## src/rtl/fetch_queue.sv

```systemverilog
// Instruction prefetch queue: issues sequential fetches, buffers {pc, insn} in order, hands them to decode.
// Optional macro FETCHQ_BYPASS_EN lets a response reach decode in the same cycle when the queue is empty.
module fetch_queue #(
    parameter int                AWIDTH   = 32,
    parameter int                DWIDTH   = 32,
    parameter int                DEPTH    = 4,
    parameter logic [AWIDTH-1:0] RESET_PC = 32'h0100_0000
) (
    input  logic                       clk,
    input  logic                       rst,
    output logic                       req_o,
    output logic [AWIDTH-1:0]          addr_o,
    input  logic                       rvalid_i,
    input  logic [DWIDTH-1:0]          rdata_i,
    input  logic                       redirect_i,
    input  logic [AWIDTH-1:0]          redirect_pc_i,
    output logic                       valid_o,
    input  logic                       ready_i,
    output logic [AWIDTH-1:0]          pc_o,
    output logic [DWIDTH-1:0]          insn_o,
    output logic [$clog2(DEPTH):0]     count_o
);
    localparam int PW = $clog2(DEPTH);
    localparam int CW = PW + 1;
    localparam int SW = PW + 3;

    logic [AWIDTH-1:0] pc_q, pc_d;
    logic [AWIDTH-1:0] qpc_q [DEPTH];
    logic [AWIDTH-1:0] qpc_d [DEPTH];
    logic [DWIDTH-1:0] qinsn_q [DEPTH];
    logic [DWIDTH-1:0] qinsn_d [DEPTH];
    logic [AWIDTH-1:0] tag_q [DEPTH];
    logic [AWIDTH-1:0] tag_d [DEPTH];
    logic [PW-1:0]     head_q, head_d, tail_q, tail_d;
    logic [PW-1:0]     tag_wr_q, tag_wr_d, tag_rd_q, tag_rd_d;
    logic [CW-1:0]     count_q, count_d, inflight_q, inflight_d, drop_q, drop_d;

    logic [SW-1:0]     occupancy;
    logic [CW-1:0]     outstanding;
    logic              issue, resp_drop, resp_live, empty, bypass, pop, pop_queue, push;

    // Slots are reserved at issue time, so a live response always has room.
    always_comb begin
        occupancy   = SW'(count_q) + SW'(inflight_q) + SW'(drop_q);
        outstanding = drop_q + inflight_q;
        issue       = rst & ~redirect_i & (occupancy < SW'(DEPTH));
        resp_drop   = rvalid_i & (drop_q != '0);
        resp_live   = rvalid_i & (drop_q == '0) & (inflight_q != '0);
        empty       = (count_q == '0);
`ifdef FETCHQ_BYPASS_EN
        bypass      = empty & resp_live;
`else
        bypass      = 1'b0;
`endif
        valid_o     = ~redirect_i & (~empty | bypass);
        pc_o        = bypass ? tag_q[tag_rd_q] : qpc_q[head_q];
        insn_o      = bypass ? rdata_i : qinsn_q[head_q];
        pop         = valid_o & ready_i;
        pop_queue   = pop & ~empty;
        push        = resp_live & ~redirect_i & ~(bypass & ready_i);
        req_o       = issue;
        addr_o      = pc_q;
        count_o     = count_q;
    end

    always_comb begin
        pc_d       = pc_q;
        qpc_d      = qpc_q;
        qinsn_d    = qinsn_q;
        tag_d      = tag_q;
        head_d     = head_q;
        tail_d     = tail_q;
        tag_wr_d   = tag_wr_q;
        tag_rd_d   = tag_rd_q;
        count_d    = count_q;
        inflight_d = inflight_q;
        drop_d     = drop_q;
        if (redirect_i) begin
            // Everything still out at memory becomes garbage, including a response landing now.
            head_d     = '0;
            tail_d     = '0;
            tag_wr_d   = '0;
            tag_rd_d   = '0;
            count_d    = '0;
            inflight_d = '0;
            drop_d     = (rvalid_i && outstanding != '0) ? outstanding - CW'(1) : outstanding;
            pc_d       = redirect_pc_i;
        end else begin
            if (resp_drop) drop_d = drop_q - CW'(1);
            if (resp_live) tag_rd_d = tag_rd_q + PW'(1);
            if (push) begin
                qpc_d[tail_q]   = tag_q[tag_rd_q];
                qinsn_d[tail_q] = rdata_i;
                tail_d          = tail_q + PW'(1);
            end
            if (pop_queue) head_d = head_q + PW'(1);
            count_d = count_q + CW'(push) - CW'(pop_queue);
            if (issue) begin
                tag_d[tag_wr_q] = pc_q;
                tag_wr_d        = tag_wr_q + PW'(1);
                pc_d            = pc_q + AWIDTH'(4);
            end
            inflight_d = inflight_q + CW'(issue) - CW'(resp_live);
        end
    end

    always_ff @(posedge clk or negedge rst) begin
        if (!rst) begin
            pc_q       <= RESET_PC;
            head_q     <= '0;
            tail_q     <= '0;
            tag_wr_q   <= '0;
            tag_rd_q   <= '0;
            count_q    <= '0;
            inflight_q <= '0;
            drop_q     <= '0;
            for (int i = 0; i < DEPTH; i++) begin
                qpc_q[i]   <= '0;
                qinsn_q[i] <= '0;
                tag_q[i]   <= '0;
            end
        end else begin
            pc_q       <= pc_d;
            head_q     <= head_d;
            tail_q     <= tail_d;
            tag_wr_q   <= tag_wr_d;
            tag_rd_q   <= tag_rd_d;
            count_q    <= count_d;
            inflight_q <= inflight_d;
            drop_q     <= drop_d;
            qpc_q      <= qpc_d;
            qinsn_q    <= qinsn_d;
            tag_q      <= tag_d;
        end
    end
endmodule

```

## config.mk

```make
export PLATFORM = ihp-sg13g2
export DESIGN_NAME = fetch_queue
export DESIGN_NICKNAME = d
export VERILOG_FILES = /design/src/rtl/fetch_queue.sv
export SDC_FILE = /design/constraint.sdc
export NUM_CORES = 1
export LEC_CHECK = 0
export ABC_AREA = 1
export BUFFER_PORTS_ARGS = -buffer_cell sg13g2_buf_4
export CORE_MARGIN = 24
export CORE_UTILIZATION = 45
export DETAILED_ROUTE_END_ITERATION = 6
export PLACE_DENSITY_LB_ADDON = 0.1
export SYNTH_ARGS = -nofsm -noshare
export SYNTH_HDL_FRONTEND = slang
export SYNTH_SLANG_ARGS = --single-unit
```

## constraint.sdc

```tcl
create_clock -name clk -period 4.4 [get_ports clk]
set_input_delay 0.22 -clock clk [delete_from_list [all_inputs] [get_ports clk]]
set_output_delay 0.22 -clock clk [all_outputs]
set_load 0.02 [all_outputs]
```

Word-level counts from Yosys, hierarchy flattened
Cells that the tools add are included.
Widths: inputs -> output; s select.
- bitwise operators: 15
- reductions and logical operators: 15
- $lt $le $gt $ge: 7
- $add $sub $neg: 14
- mux-type cells: 31
- operators with widths (cell ; count):
    $bwmux 128 ; 3
    $mux 32 ; 10
    $bmux 32 s2 ; 3
    $demux 32 s2 ; 2
    $add 32x3->32 const B ; 1
    $mux 2 ; 8
    $mux 3 ; 5
    $ge 3x3->1 const B ; 4
    $not 2->3 ; 4
    $reduce_bool 2->1 ; 5
    $and 1x1->1 ; 9
    $reduce_bool 3->1 ; 3
    $add 2x1->2 const B ; 4
    $add 3x1->3 ; 2
    $logic_not 3->1 ; 2
    $lt 3x1->1 const B ; 2
    $sub 3x1->3 ; 2
    $sub 3x1->3 const B ; 2
    $add 4x3->5 ; 1
    $lt 5x3->1 const B ; 1
    $add 3x3->4 ; 1
    $reduce_and 2->1 ; 2
    $add 3x3->3 ; 1
    $logic_and 1x1->1 ; 3
    $not 1->1 ; 2
- bits of input ports: 69
- flip-flop bits (word level): 433
- logic and storage cells: 102
- output and inout port bits: 101

Longest topological paths before layout
Gate-level depths: netlist of run 1.
- depth in word-level cells: 7
- gate-level depth with buffers: 19
- gate-level depth less buffers: 16

Worst setup path before layout of run 1
No wires, ideal clock.
- path kind: flip-flop to flip-flop
- from: register pc_q[2] (netlist: addr_o[2])
- to: register pc_q[28] (netlist: addr_o[28])
- cell stages (with the launch flop): 20
- clock period less this slack: 2117 ps
- data required time: 4279 ps
- arrival: 1996 ps
- setup slack: 2283 ps
- setup time: 121 ps
- path through: dfrbpq_1 nand2_2 nor3_2 nand4_1 buf_4 nor3_2 nand4_1 buf_4 nor3_2 nand4_1 buf_4 nor2_2 nand2_1 nor2_2 nand4_1 nor2_2 nand2_1 xnor2_1 nand2_1 nand2_1
- cells in the longest elaborated chain, start to end: 3
- ends and longest elaborated chain (what ; RTL line ; text):
    start: declaration ; 27 ; logic [AWIDTH-1:0] pc_q, pc_d;
    start signal: assignment ; 123 ; pc_q <= pc_d;
    $add 32x3->32 ; 101 ; pc_d = pc_q + AWIDTH'(4);
    $mux 32 ; 98 ; if (issue) begin
    $mux 32 ; 78 ; if (redirect_i) begin
Every way passes these cells. The select of a mux whose other input is x is not followed.
A chain may end at the register's enable or synchronous reset.

Worst setup path after layout of run 1
- from: register pc_q[2] (netlist: addr_o[2])
- to: register pc_q[31] (netlist: addr_o[31])
The elaborated chain is that of the path after synthesis.

==> summary.md, run 1 <==
| Metric | Value |
|---|---|
| Worst Path Buf+Inv | 0 |
| Seq/Total Area, Yosys | between 50 and 60% |
| Mapped Area | 0.0362 mm^2 |
| Die Y-Extent | roughly 330 um |
| CTS clk-pin slew, worst paths | roughly 0.030 ns |
| Number of global-route vias before repair | roughly 17000 |
| Worst EP required | 4.57 ns |
| Fmax | 0.371 GHz |
| Post-DRT Antenna Nets | 0 |
| Syn Inst Count | 2089 |
| Fin area | around 0.042 mm^2 |
| WL/cell | 30.7 um |
| Total Power | 0.0123 W |
| Worst VDD drop | 3.57 mV |
| Launch point of the worst path | addr_o[2] |
| Nets | 2452 |
| Setup TNS | 0 ns |
| Ports | 170 |
| Fillers | 4300 |
| Worst Setup Path Type | reg2reg |
| # setup viols final | 0 |
| Routability cong. | 0.514 |
| Gates resized, CTS repair | 0 |
| Setup crit start kind | flip-flop |
| Status | complete, no violations |
| Routed wire length | 73300 um |
| Leakage | 2600 nW |
| Mean area per synthesized cell | 17.3 um^2 |
| Skew-Pair Late Insertion Delay | around 0.29 ns |
| Initial antenna violation count | 0 |
| Max stage delay cell, worst path | nand4_1 |
| Num tapcells | 0 |
| Critical path fanouts, max | 5 |
| Hold wc startpoint | redirect_pc_i[0] |
| H-tree depth | 3 |
| Die W | 332 um |
| IO buf count | 169 |
| Die Area | between 0.1 and 0.15 mm^2 |
| Most common cell after layout, fill and taps aside | nand2_1 |
| Initial DRC count | 645 |
| P&R area growth vs syn | 16.1% |
| Num CTS Buffers | 64 |
| Total gr overflow | 0 |
| Hold Fails Final Rpt | 0 |
| Synth Register Bits | 433 |
| Core Region | 0.0792 mm^2 |
| DRT Pass-1 Iters | 5 |
| Most frequent cells in the layout | 462 x nand2_1, 433 x dfrbpq_1, 271 x buf_1 |
| Initial Util | 45.7% |
| Pin count of the biggest net entering global routing | 9 |
| Skew final | 0.00734 ns |
| Number of max-cap violations | 0 |
| Most Frequent Cell on Critical Path | nor3_2 |
| Worst setup EP type | flip-flop |
| Crit share post-route | 61.3% |
| Pwr dens | 293 mW/mm^2 |
| Crit path cell chain | nand2_2, nor3_2, nand4_1, nor3_2, nand4_1, nor3_2, nand4_1, nor3_2, nand4_1, nor3_2, nand3_1, nand2_1, nand3_1, nand2_1 |
| CP peak stage delay | between 0.3 and 0.4 ns |
| Dpl hpwl | 55500 um |
| Arr. time, crit path | 2.87 ns |
| CTS max path bufs | 3 |
| Hold_ws | roughly 0.10 ns |
| First-pass GRT wire length | 114000 um |
| RSZ-0062 raised after global routing | no |
| Hold_buf cts | 0 |
| Distinct cells, synth | 26 |
| Max-slew headroom | 84.4% |
| Worst reg2reg startpoint | addr_o[2] |
| Post-DR vias/cell | 6.50 |
| Drc violations | 0 |
| Proportion of layout cells with a drive suffix above 1 | 10.5% |
| CTS root buf | buf_16 |
| CTS tree | done |
| Total global-route track usage | approximately 8.5% |
| Std-Cell Rows | 74 |
| Minimum clock period | 2.70 ns |
| Max-slew violation count | 0 |
| Post-Syn Nets | 2158 |
| Min-Delay Path Class | in2reg |
| Setup bufs post-CTS | 0 |
| DP Area | 0.0391 mm^2 |
| Delay-heaviest family, CP | simple AND/OR/NAND/NOR gates |
| CTS sink count | 433 |
| N_diodes | 0 |
| Slew @ Worst Pin | 0.391 ns |
| Synth warn | 1 |
| Post-layout util | 53.1% |
| Via count | 15500 |
| Pins over their fanout limit | 0 |
[Yosys cell counts, drive strengths merged]
| master | count | area [um^2] |
|---|---|---|
| nand2 | 463 | 3360 |
| dfrbpq | 433 | 21200 |
| o21ai | 263 | 2390 |
| a21oi | 238 | 2160 |
| buf | 212 | 1570 |
| mux2 | 128 | 2320 |
| a22oi | 124 | 1350 |
| inv | 91 | 506 |
| nor2 | 57 | 425 |
| nand3 | 21 | 191 |
| xnor2 | 20 | 290 |
| nor3 | 19 | 209 |
| nand4 | 6 | 65.3 |
| and2 | 3 | 27.2 |
| nand3b | 3 | 38.1 |
| nor2b | 3 | 27.2 |
| xor2 | 2 | 29.0 |
| a21o | 1 | 12.7 |
| a221oi | 1 | 14.5 |
| nand2b | 1 | 9.07 |
[layer usage]
metal,GRT usage [%],routed length (um),vias up
Metal1,-,-,7988
Metal2,19.1,35500,7354
Metal3,15.4,36700,158
Metal4,0,1020,0
Metal5,0,0,-
[area by class of cell]
type,instances,area [um^2],area share [%]
Clock buffer,66,2990,7.12
Clock inverter,1,5.44,0.0129
Multi-Input combinational cell,1353,12900,30.7
Sequential cell,433,21200,50.4
Timing Repair Buffer,440,4420,10.5
Inverter,91,506,1.20
[per-stage QoR]
stage | setup slack, ns | std cells
final | 1.70 | 2384
after global routing | 1.42 | 2384
after CTS | 1.68 | 2384
after detailed placement | 1.67 | 2317
after global placement | 1.76 | 2317
after floorplan | 2.28 | 2089
[sequential cells by signal (all words and copies together) (netlist names)]
register    cells
tag_wr_q        2
tag_q         128
qinsn_q       128
addr_o         32
tail_q          2
tag_rd_q        2
drop_q          3
count_o         3
head_q          2
inflight_q      3
qpc_q         128
[logic make-up after synthesis]
family / count (synthesis) / share of synthesized area (%)
buf+inv: 303 / 5.75
mux: 128 / 6.41
flops: 433 / 58.6
compound gates: 627 / 16.3
simple gates: 576 / 12.0
xor+xnor: 22 / 0.882
[final timing paths]
path | to | slack (ns) | cells past startpoint
worst max-delay path | addr_o[31] | 1.70 | 14
worst min-delay path | addr_o[0] | 0.10 | 3
worst max register to register | addr_o[31] | 1.70 | 14
worst min register to register | tag_q[47] | 0.29 | 2
max in group asynchronous | qpc_q[91] | 2.58 | 7
min in group asynchronous | qinsn_q[125] | 0.17 | 1
[worst reg2reg max path, stage by stage (launching register included)]
cell,delay (ns)
dfrbpq_1,0.22
nand2_2,0.11
nor3_2,0.15
nand4_1,0.27
nor3_2,0.17
nand4_1,0.27
nor3_2,0.19
nand4_1,0.32
nor3_2,0.15
nand4_1,0.23
nor3_2,0.20
nand3_1,0.13
nand2_1,0.06
nand3_1,0.07
nand2_1,0.04
[power breakdown]
part	internal (W)	switching, W
logic	0.000867	0.00135
clock network	0.00218	0.00116
registers	0.00643	0.000322
(Power assumes the default switching activity.)
==> run 2: changes to the inputs <==
==> constraint.sdc (replaced) <==
create_clock -name clk -period 2.5 [get_ports clk]
set_input_delay 0.125 -clock clk [delete_from_list [all_inputs] [get_ports clk]]
set_output_delay 0.125 -clock clk [all_outputs]
set_load 0.02 [all_outputs]
==> run 2 against run 1 <==
Non-clock buffer count up 39. Clock skew grew 0.0026 ns. Core utilization increased by 0.51 points. Fmax rose by 17%. Wire length decreased by 0.51%. Sequential share of layout area is 0.47 points lower. Register-to-register slack lost 1.5 ns.
==> summary.md, run 2 (same netlist as run 1, synthesis figures left out) <==
| Metric | Value |
|---|---|
| Setup crit start kind | flip-flop |
| Worst reg2reg startpoint | addr_o[3] |
| Num tapcells | 0 (unchanged) |
| Post-layout util | 53.6% (+0.51 points) |
| Max stage delay cell, worst path | dfrbpq_1 |
| Slew @ Worst Pin | 0.447 ns (+0.0560 ns) |
| Crit path cell chain | nand2_2, nor3_2, nand4_1, nor3_2, nand4_1, nor3_2, nand4_1, buf_4, nor3_2, nand4_1, buf_2, nor3_2, nand3_1, nand2_1, nand3_1, nand2_1 |
| Multi-input logic area | 0.0129 mm^2 (unchanged) |
| Dpl ws | 0.0441 ns (-1.62 ns) |
| Max-slew headroom | 82.2% (-2.2 points) |
| H-tree depth | 3 (unchanged) |
| Std-Cell Rows | 74 (unchanged) |
| Skew final | 0.00997 ns (+0.00262 ns) |
| Proportion of layout cells with a drive suffix above 1 | 11.4% (+0.90 points) |
| WL/cell | 30.1 um (-2.1%) |
| Total Power | 0.0216 W (+76%) |
| IO buf count | 169 (unchanged) |
| DRT Pass-1 Iters | 5 (unchanged) |
| Total global-route track usage | 8.51% (-0.030 points) |
| CTS sink count | 433 (unchanged) |
| CTS max path bufs | 3 (unchanged) |
| Largest regs | qinsn_q (128), qpc_q (128), tag_q (128) |
| Dpl hpwl | 55500 um (about the same) |
| Pins over their fanout limit | 0 (unchanged) |
| Arr. time, crit path | 2.48 ns (-0.39 ns) |
| CTS tree | done |
| Num CTS Buffers | 64 (unchanged) |
| # setup viols final | 0 (unchanged) |
| Worst Setup Path Type | reg2reg |
| Critical path fanouts, max | 5 (unchanged) |
| Worst setup EP type | flip-flop |
| P&R area growth vs syn | 17.2% |
| Max-slew violation count | 0 (unchanged) |
| Seq pwr share | 55.0% (about the same) |
| Post-DRT Antenna Nets | 0 (unchanged) |
| DP Area | 0.0393 mm^2 (+0.54%) |
| Pwr dens | 509 mW/mm^2 (+74%) |
| Post-DR vias/cell | 6.43 (-1.1%) |
| Skew-Pair Late Insertion Delay | 0.29 ns (about the same) |
| First-pass GRT wire length | 114000 um (-0.64%) |
| Fillers | 4305 (+0.12%) |
| Final setup margin | 0.189 ns (-1.51 ns) |
| Worst VDD drop | 6.18 mV (+73%) |
| Ports | 170 (unchanged) |
| Number of max-cap violations | 0 (unchanged) |
| Status | complete, no violations |
| Die W | 332 um (unchanged) |
| Min-Delay Path Class | in2reg |
| Drc violations | 0 (unchanged) |
| NetSw | 0.00492 W (+74%) |
| Delay-heaviest family, CP | simple AND/OR/NAND/NOR gates |
| Fmax | 0.433 GHz (+17%) |
| Die Area | 0.110 mm^2 (unchanged) |
| Launch point of the worst path | addr_o[3] |
| Combinational power share | 18.0% (about the same) |
| CP peak stage delay | 0.21 ns (-0.11 ns) |
| Setup TNS | 0 ns (unchanged) |
| Routability cong. | 0.513 (-0.18%) |
| Worst Path Buf+Inv | 2 (+2) |
| CTS clk-pin slew, worst paths | 0.03 ns (about the same) |
| Switching Fraction | 22.8% (-0.21 points) |
| Seq. cell area | 0.0212 mm^2 (about the same) |
| Initial DRC count | 597 (-7.4%) |
| Routed wire length | 72900 um (-0.51%) |
| Clock power share | 27.0% (about the same) |
| Most Frequent Cell on Critical Path | nor3_2 |
| Nets | 2491 (+1.6%) |
| N_diodes | 0 (unchanged) |
| Internal power | 0.0167 W (+76%) |
| Total gr overflow | 0 (unchanged) |
| Via count | 15600 (+0.49%) |
| Hold wc startpoint | redirect_pc_i[8] |
| Crit share post-route | 92.4% (+31 points) |
| Leakage | 2570 nW (-0.86%) |
| Fin area | 0.0425 mm^2 (+0.95%) |
| Initial Util | 45.7% (unchanged) |
| Die Y-Extent | 332 um (unchanged) |
| Core Region | 0.0792 mm^2 (unchanged) |
| Pin count of the biggest net entering global routing | 9 (unchanged) |
| Most common cell after layout, fill and taps aside | nand2_1 |
| CTS root buf | buf_16 |
| Worst EP required | 2.67 ns (-1.90 ns) |
| Initial antenna violation count | 0 (unchanged) |
| Minimum clock period | 2.31 ns (-0.387 ns) |
| Most frequent cells in the layout | 462 x nand2_1, 432 x dfrbpq_1, 280 x buf_1 |
| Number of global-route vias before repair | 16500 (-0.63%) |
| Hold Fails Final Rpt | 0 (unchanged) |
run 2: cell count changes in the layout (fill, tap and decap cells not counted), moves of 4 or more:
cell           before  now
buf_2               0   21
buf_1             271  280
dlygate4sd3_1       0    5
buf_4             169  173
run 2: worst paths after layout:
path / endpoint / depth (start not counted) / slack, ns
worst max register to register: addr_o[31] / 16 / 0.19
worst max-delay path: addr_o[31] / 16 / 0.19
worst min-delay path: addr_o[8] / 3 / 0.06
max in group asynchronous: qinsn_q[10] / 7 / 1.04
min in group asynchronous: tag_q[101] / 1 / 0.07
worst min register to register: tag_q[98] / 2 / 0.29
run 2: final cells by class:
cell class | count | share of cell area (%)
multi-input cells | 1353 | 30.4
clock inverters | 1 | 0.0128
repair buffers | 479 | 11.3
inverters | 91 | 1.20
clock buffers | 66 | 7.05
flip-flops and latches | 433 | 50.0
run 2: repair_timing:
action,4_1_cts,5_1_grt
endpoints found under the hold margin,6,0
endpoints found under the setup margin,0,8
gates resized for setup,0,2
setup buffers,0,13
hold buffers,5,0
run 2: power groups by stage:
stage | Clock [W] | Combinational (W) | Sequential [W]
after floorplan | 0 | 0.00230 | 0.0118
after global placement | 0 | 0.00390 | 0.0119
after detailed placement | 0 | 0.00394 | 0.0120
after CTS | 0.00590 | 0.00397 | 0.0119
after global routing | 0.00614 | 0.00437 | 0.0120
final | 0.00584 | 0.00389 | 0.0119
run 2: tightest hold or removal path, stage by stage:
cell     delay, ns
buf_4         0.06
a22oi_1       0.06
nand2_1       0.03
run 2: per-layer routing:
layer / wire length, um / vias to the layer above / GRT usage (%)
Metal1: - / 8090 / -
Metal2: 35700 / 7319 / 19.1
Metal3: 36300 / 167 / 15.2
Metal4: 921 / 0 / 0
Metal5: 0 / - / 0
run 2: stage by stage:
step | hold slack [ns] | std cells
after detailed placement | 0.281 | 2338
after global routing | 0.0182 | 2423
after CTS | 0.00832 | 2410
final | 0.0572 | 2423
after floorplan | 0.222 | 2089
after global placement | 0.277 | 2338
==> run 3: changes to the inputs <==
==> constraint.sdc (replaced) <==
create_clock -name clk -period 2.1 [get_ports clk]
set_input_delay 0.105 -clock clk [delete_from_list [all_inputs] [get_ports clk]]
set_output_delay 0.105 -clock clk [all_outputs]
set_load 0.02 [all_outputs]
==> run 3 against run 2 <==
Core utilization rose by 0.54 points. Largest power group unchanged. Die area did not move. Highest routed layer unchanged. Count of clock-buffer cells in the layout did not move. Sequential share of layout area fell by 0.49 points. Critical path type unchanged. Wire length rose by 0.89%. Sequential power rose by 18%. Worst hold slack got worse by 0.018 ns. Power rose by 19%. Clock skew fell by 0.0022 ns.
==> summary.md, run 3 (same netlist as run 1, synthesis figures left out) <==
| Metric | Value |
|---|---|
| CTS clk-pin slew, worst paths | 0.03 ns (about the same) |
| Internal power | 0.0199 W (+19%) |
| Clock power share | 27.0% (about the same) |
| Num tapcells | 0 (unchanged) |
| Post-DR vias/cell | 6.32 (-1.7%) |
| RSZ-0062 raised after global routing | yes |
| Worst reg2reg startpoint | addr_o[2] |
| Fillers | 4276 (-0.67%) |
| Status | complete, no violations |
| Post-DRT Antenna Nets | 0 (unchanged) |
| Drc violations | 0 (unchanged) |
| Worst Setup Path Type | reg2reg |
| Setup crit start kind | flip-flop |
| Ports | 170 (unchanged) |
| Skew final | 0.00774 ns (-0.00223 ns) |
| Nets | 2525 (+1.4%) |
| Total gr overflow | 0 (unchanged) |
| Number of max-cap violations | 0 (unchanged) |
| Initial DRC count | 660 (+11%) |
| Post-layout util | 54.1% (+0.54 points) |
| WL/cell | 29.9 um (-0.50%) |
| Seq pwr share | 54.8% (-0.2 points) |
| DRT Pass-1 Iters | 6 (+1) |
| Placed cells | 2369 (+1.3%) |
| Total global-route track usage | 8.59% (+0.077 points) |
| H-tree depth | 3 (unchanged) |
| Pins over their fanout limit | 0 (unchanged) |
| Die Area | 0.110 mm^2 (unchanged) |
| Die W | 332 um (unchanged) |
| First-pass GRT wire length | 115000 um (+1.1%) |
| Most common cell after layout, fill and taps aside | nand2_1 |
| Hold_ws | 0.0389 ns (-0.0183 ns) |
| Via count | 15500 (-0.35%) |
| Largest regs | qinsn_q (128), qpc_q (128), tag_q (128) |
| Die Y-Extent | 332 um (unchanged) |
| N_diodes | 0 (unchanged) |
| Combinational power share | 18.2% (+0.2 points) |
| Leakage | 2560 nW (-0.73%) |
| Core Region | 0.0792 mm^2 (unchanged) |
| Max-slew violation count | 0 (unchanged) |
| Routed wire length | 73600 um (+0.89%) |
| Slew @ Worst Pin | 0.323 ns (-0.124 ns) |
| Num CTS Buffers | 64 (unchanged) |
| CTS max path bufs | 3 (unchanged) |
| Arr. time, crit path | 2.19 ns (-0.29 ns) |
| Skew-Pair Late Insertion Delay | 0.29 ns (about the same) |
| Min-Delay Path Class | in2reg |
| Most frequent cells in the layout | 460 x nand2_1, 430 x dfrbpq_1, 287 x buf_1 |
| Switching Fraction | 22.8% (+0.051 points) |
| Std-Cell Rows | 74 (unchanged) |
| Pwr dens | 602 mW/mm^2 (+18%) |
| Non-filler cells in the finished layout | 2457 (+1.4%) |
| Pin count of the biggest net entering global routing | 9 (unchanged) |
| Minimum clock period | 2.03 ns (-0.282 ns) |
| Fmax | 0.493 GHz (+14%) |
| Setup TNS | 0 ns (unchanged) |
| Hold wc startpoint | redirect_pc_i[7] |
| Total Power | 0.0258 W (+19%) |
| Routability cong. | 0.518 (+1.1%) |
| CTS tree | done |
| Initial antenna violation count | 0 (unchanged) |
| Worst EP required | 2.27 ns (-0.40 ns) |
| Max-slew headroom | 87.1% (+4.9 points) |
| Worst VDD drop | 27.2 mV (+340%) |
| NetSw | 0.00589 W (+20%) |
| P&R area growth vs syn | 18.4% |
| Worst setup EP type | flip-flop |
| CTS root buf | buf_16 |
| Dpl hpwl | 56000 um (+0.86%) |
| Crit share post-route | 96.6% (+4.2 points) |
| Launch point of the worst path | addr_o[2] |
| CTS sink count | 433 (unchanged) |
| Number of global-route vias before repair | 16800 (+1.9%) |
| Critical path fanouts, max | 4 (-1) |
| Proportion of layout cells with a drive suffix above 1 | 12.2% (+0.82 points) |
| Hold Fails Final Rpt | 0 (unchanged) |
| Initial Util | 45.7% (unchanged) |
| # setup viols final | 0 (unchanged) |
| IO buf count | 169 (unchanged) |
==> run 3: cell types whose count changed in the layout (fill, tap and decap cells not counted), sizes merged <==
cell	previous run	this run
dlygate4sd3	5	13
buf	540	566
==> run 3: worst paths after layout <==
check                              to  slack, ns  cells past startpoint
min in group asynchronous   addr_o[3]       0.05                      1
max in group asynchronous   qpc_q[82]       0.76                      6
hold reg to reg             tag_q[46]       0.29                      2
hold / removal              addr_o[7]       0.04                      3
setup reg to reg           addr_o[31]       0.07                     15
setup / recovery           addr_o[31]       0.07                     15
==> run 3: final cells by class <==
class | count | area (um^2) | share of cell area, %
Clock buffer | 66 | 2990 | 6.98
Clock inverter | 1 | 5.44 | 0.0127
Inverter | 91 | 506 | 1.18
Multi-Input combinational cell | 1353 | 12900 | 30.2
Sequential cell | 433 | 21200 | 49.5
Timing Repair Buffer | 513 | 5230 | 12.2
==> run 3: through the flow <==
stage	worst slack (ns)	cell area [um^2]
final	0.0712	42900
after global routing	-0.101	42900
after CTS	0.0221	42800
after detailed placement	-0.0150	39600
after global placement	0.00387	39600
after floorplan	0.00144	36200
==> run 3: repair_timing <==
| item | 4_1_cts | 5_1_grt |
|---|---|---|
| endpoints found under the hold margin | 13 | 0 |
| pin swaps | 0 | 2 |
| gates resized for setup | 0 | 7 |
| setup buffers | 1 | 7 |
| hold buffers | 13 | 0 |
| endpoints found under the setup margin | 5 | 8 |
==> run 3: layer usage <==
layer | vias to the layer above | share of wire, % | wire (um) | track usage (%)
Metal2 | 7222 | 48 | 35600 | 18.9
Metal1 | 8166 | - | - | -
Metal4 | 0 | 1.2 | 859 | 0
Metal3 | 133 | 50 | 37100 | 15.7
Metal5 | - | 0 | 0 | 0
==> run 3: worst max-delay path, cell delays in order (launching register included) <==
cell and delay, ns:
dfrbpq_2 0.20, nand2_2 0.06, nor3_2 0.09, nand4_1 0.16
nor3_2 0.12, nand4_1 0.16, nor3_2 0.14, nand4_1 0.11
buf_2 0.12, nor3_2 0.10, nand4_1 0.18, nor3_2 0.17
nand3_1 0.12, nand2_1 0.06, nand3_1 0.08, nand2_1 0.04
==> run 3: power groups by stage <==
| stage | clock network [W] | logic [W] | registers (W) |
|---|---|---|---|
| after floorplan | 0 | 0.00273 | 0.0140 |
| after global placement | 0 | 0.00471 | 0.0142 |
| after detailed placement | 0 | 0.00476 | 0.0142 |
| after CTS | 0.00704 | 0.00480 | 0.0141 |
| after global routing | 0.00733 | 0.00526 | 0.0143 |
| final | 0.00697 | 0.00470 | 0.0141 |
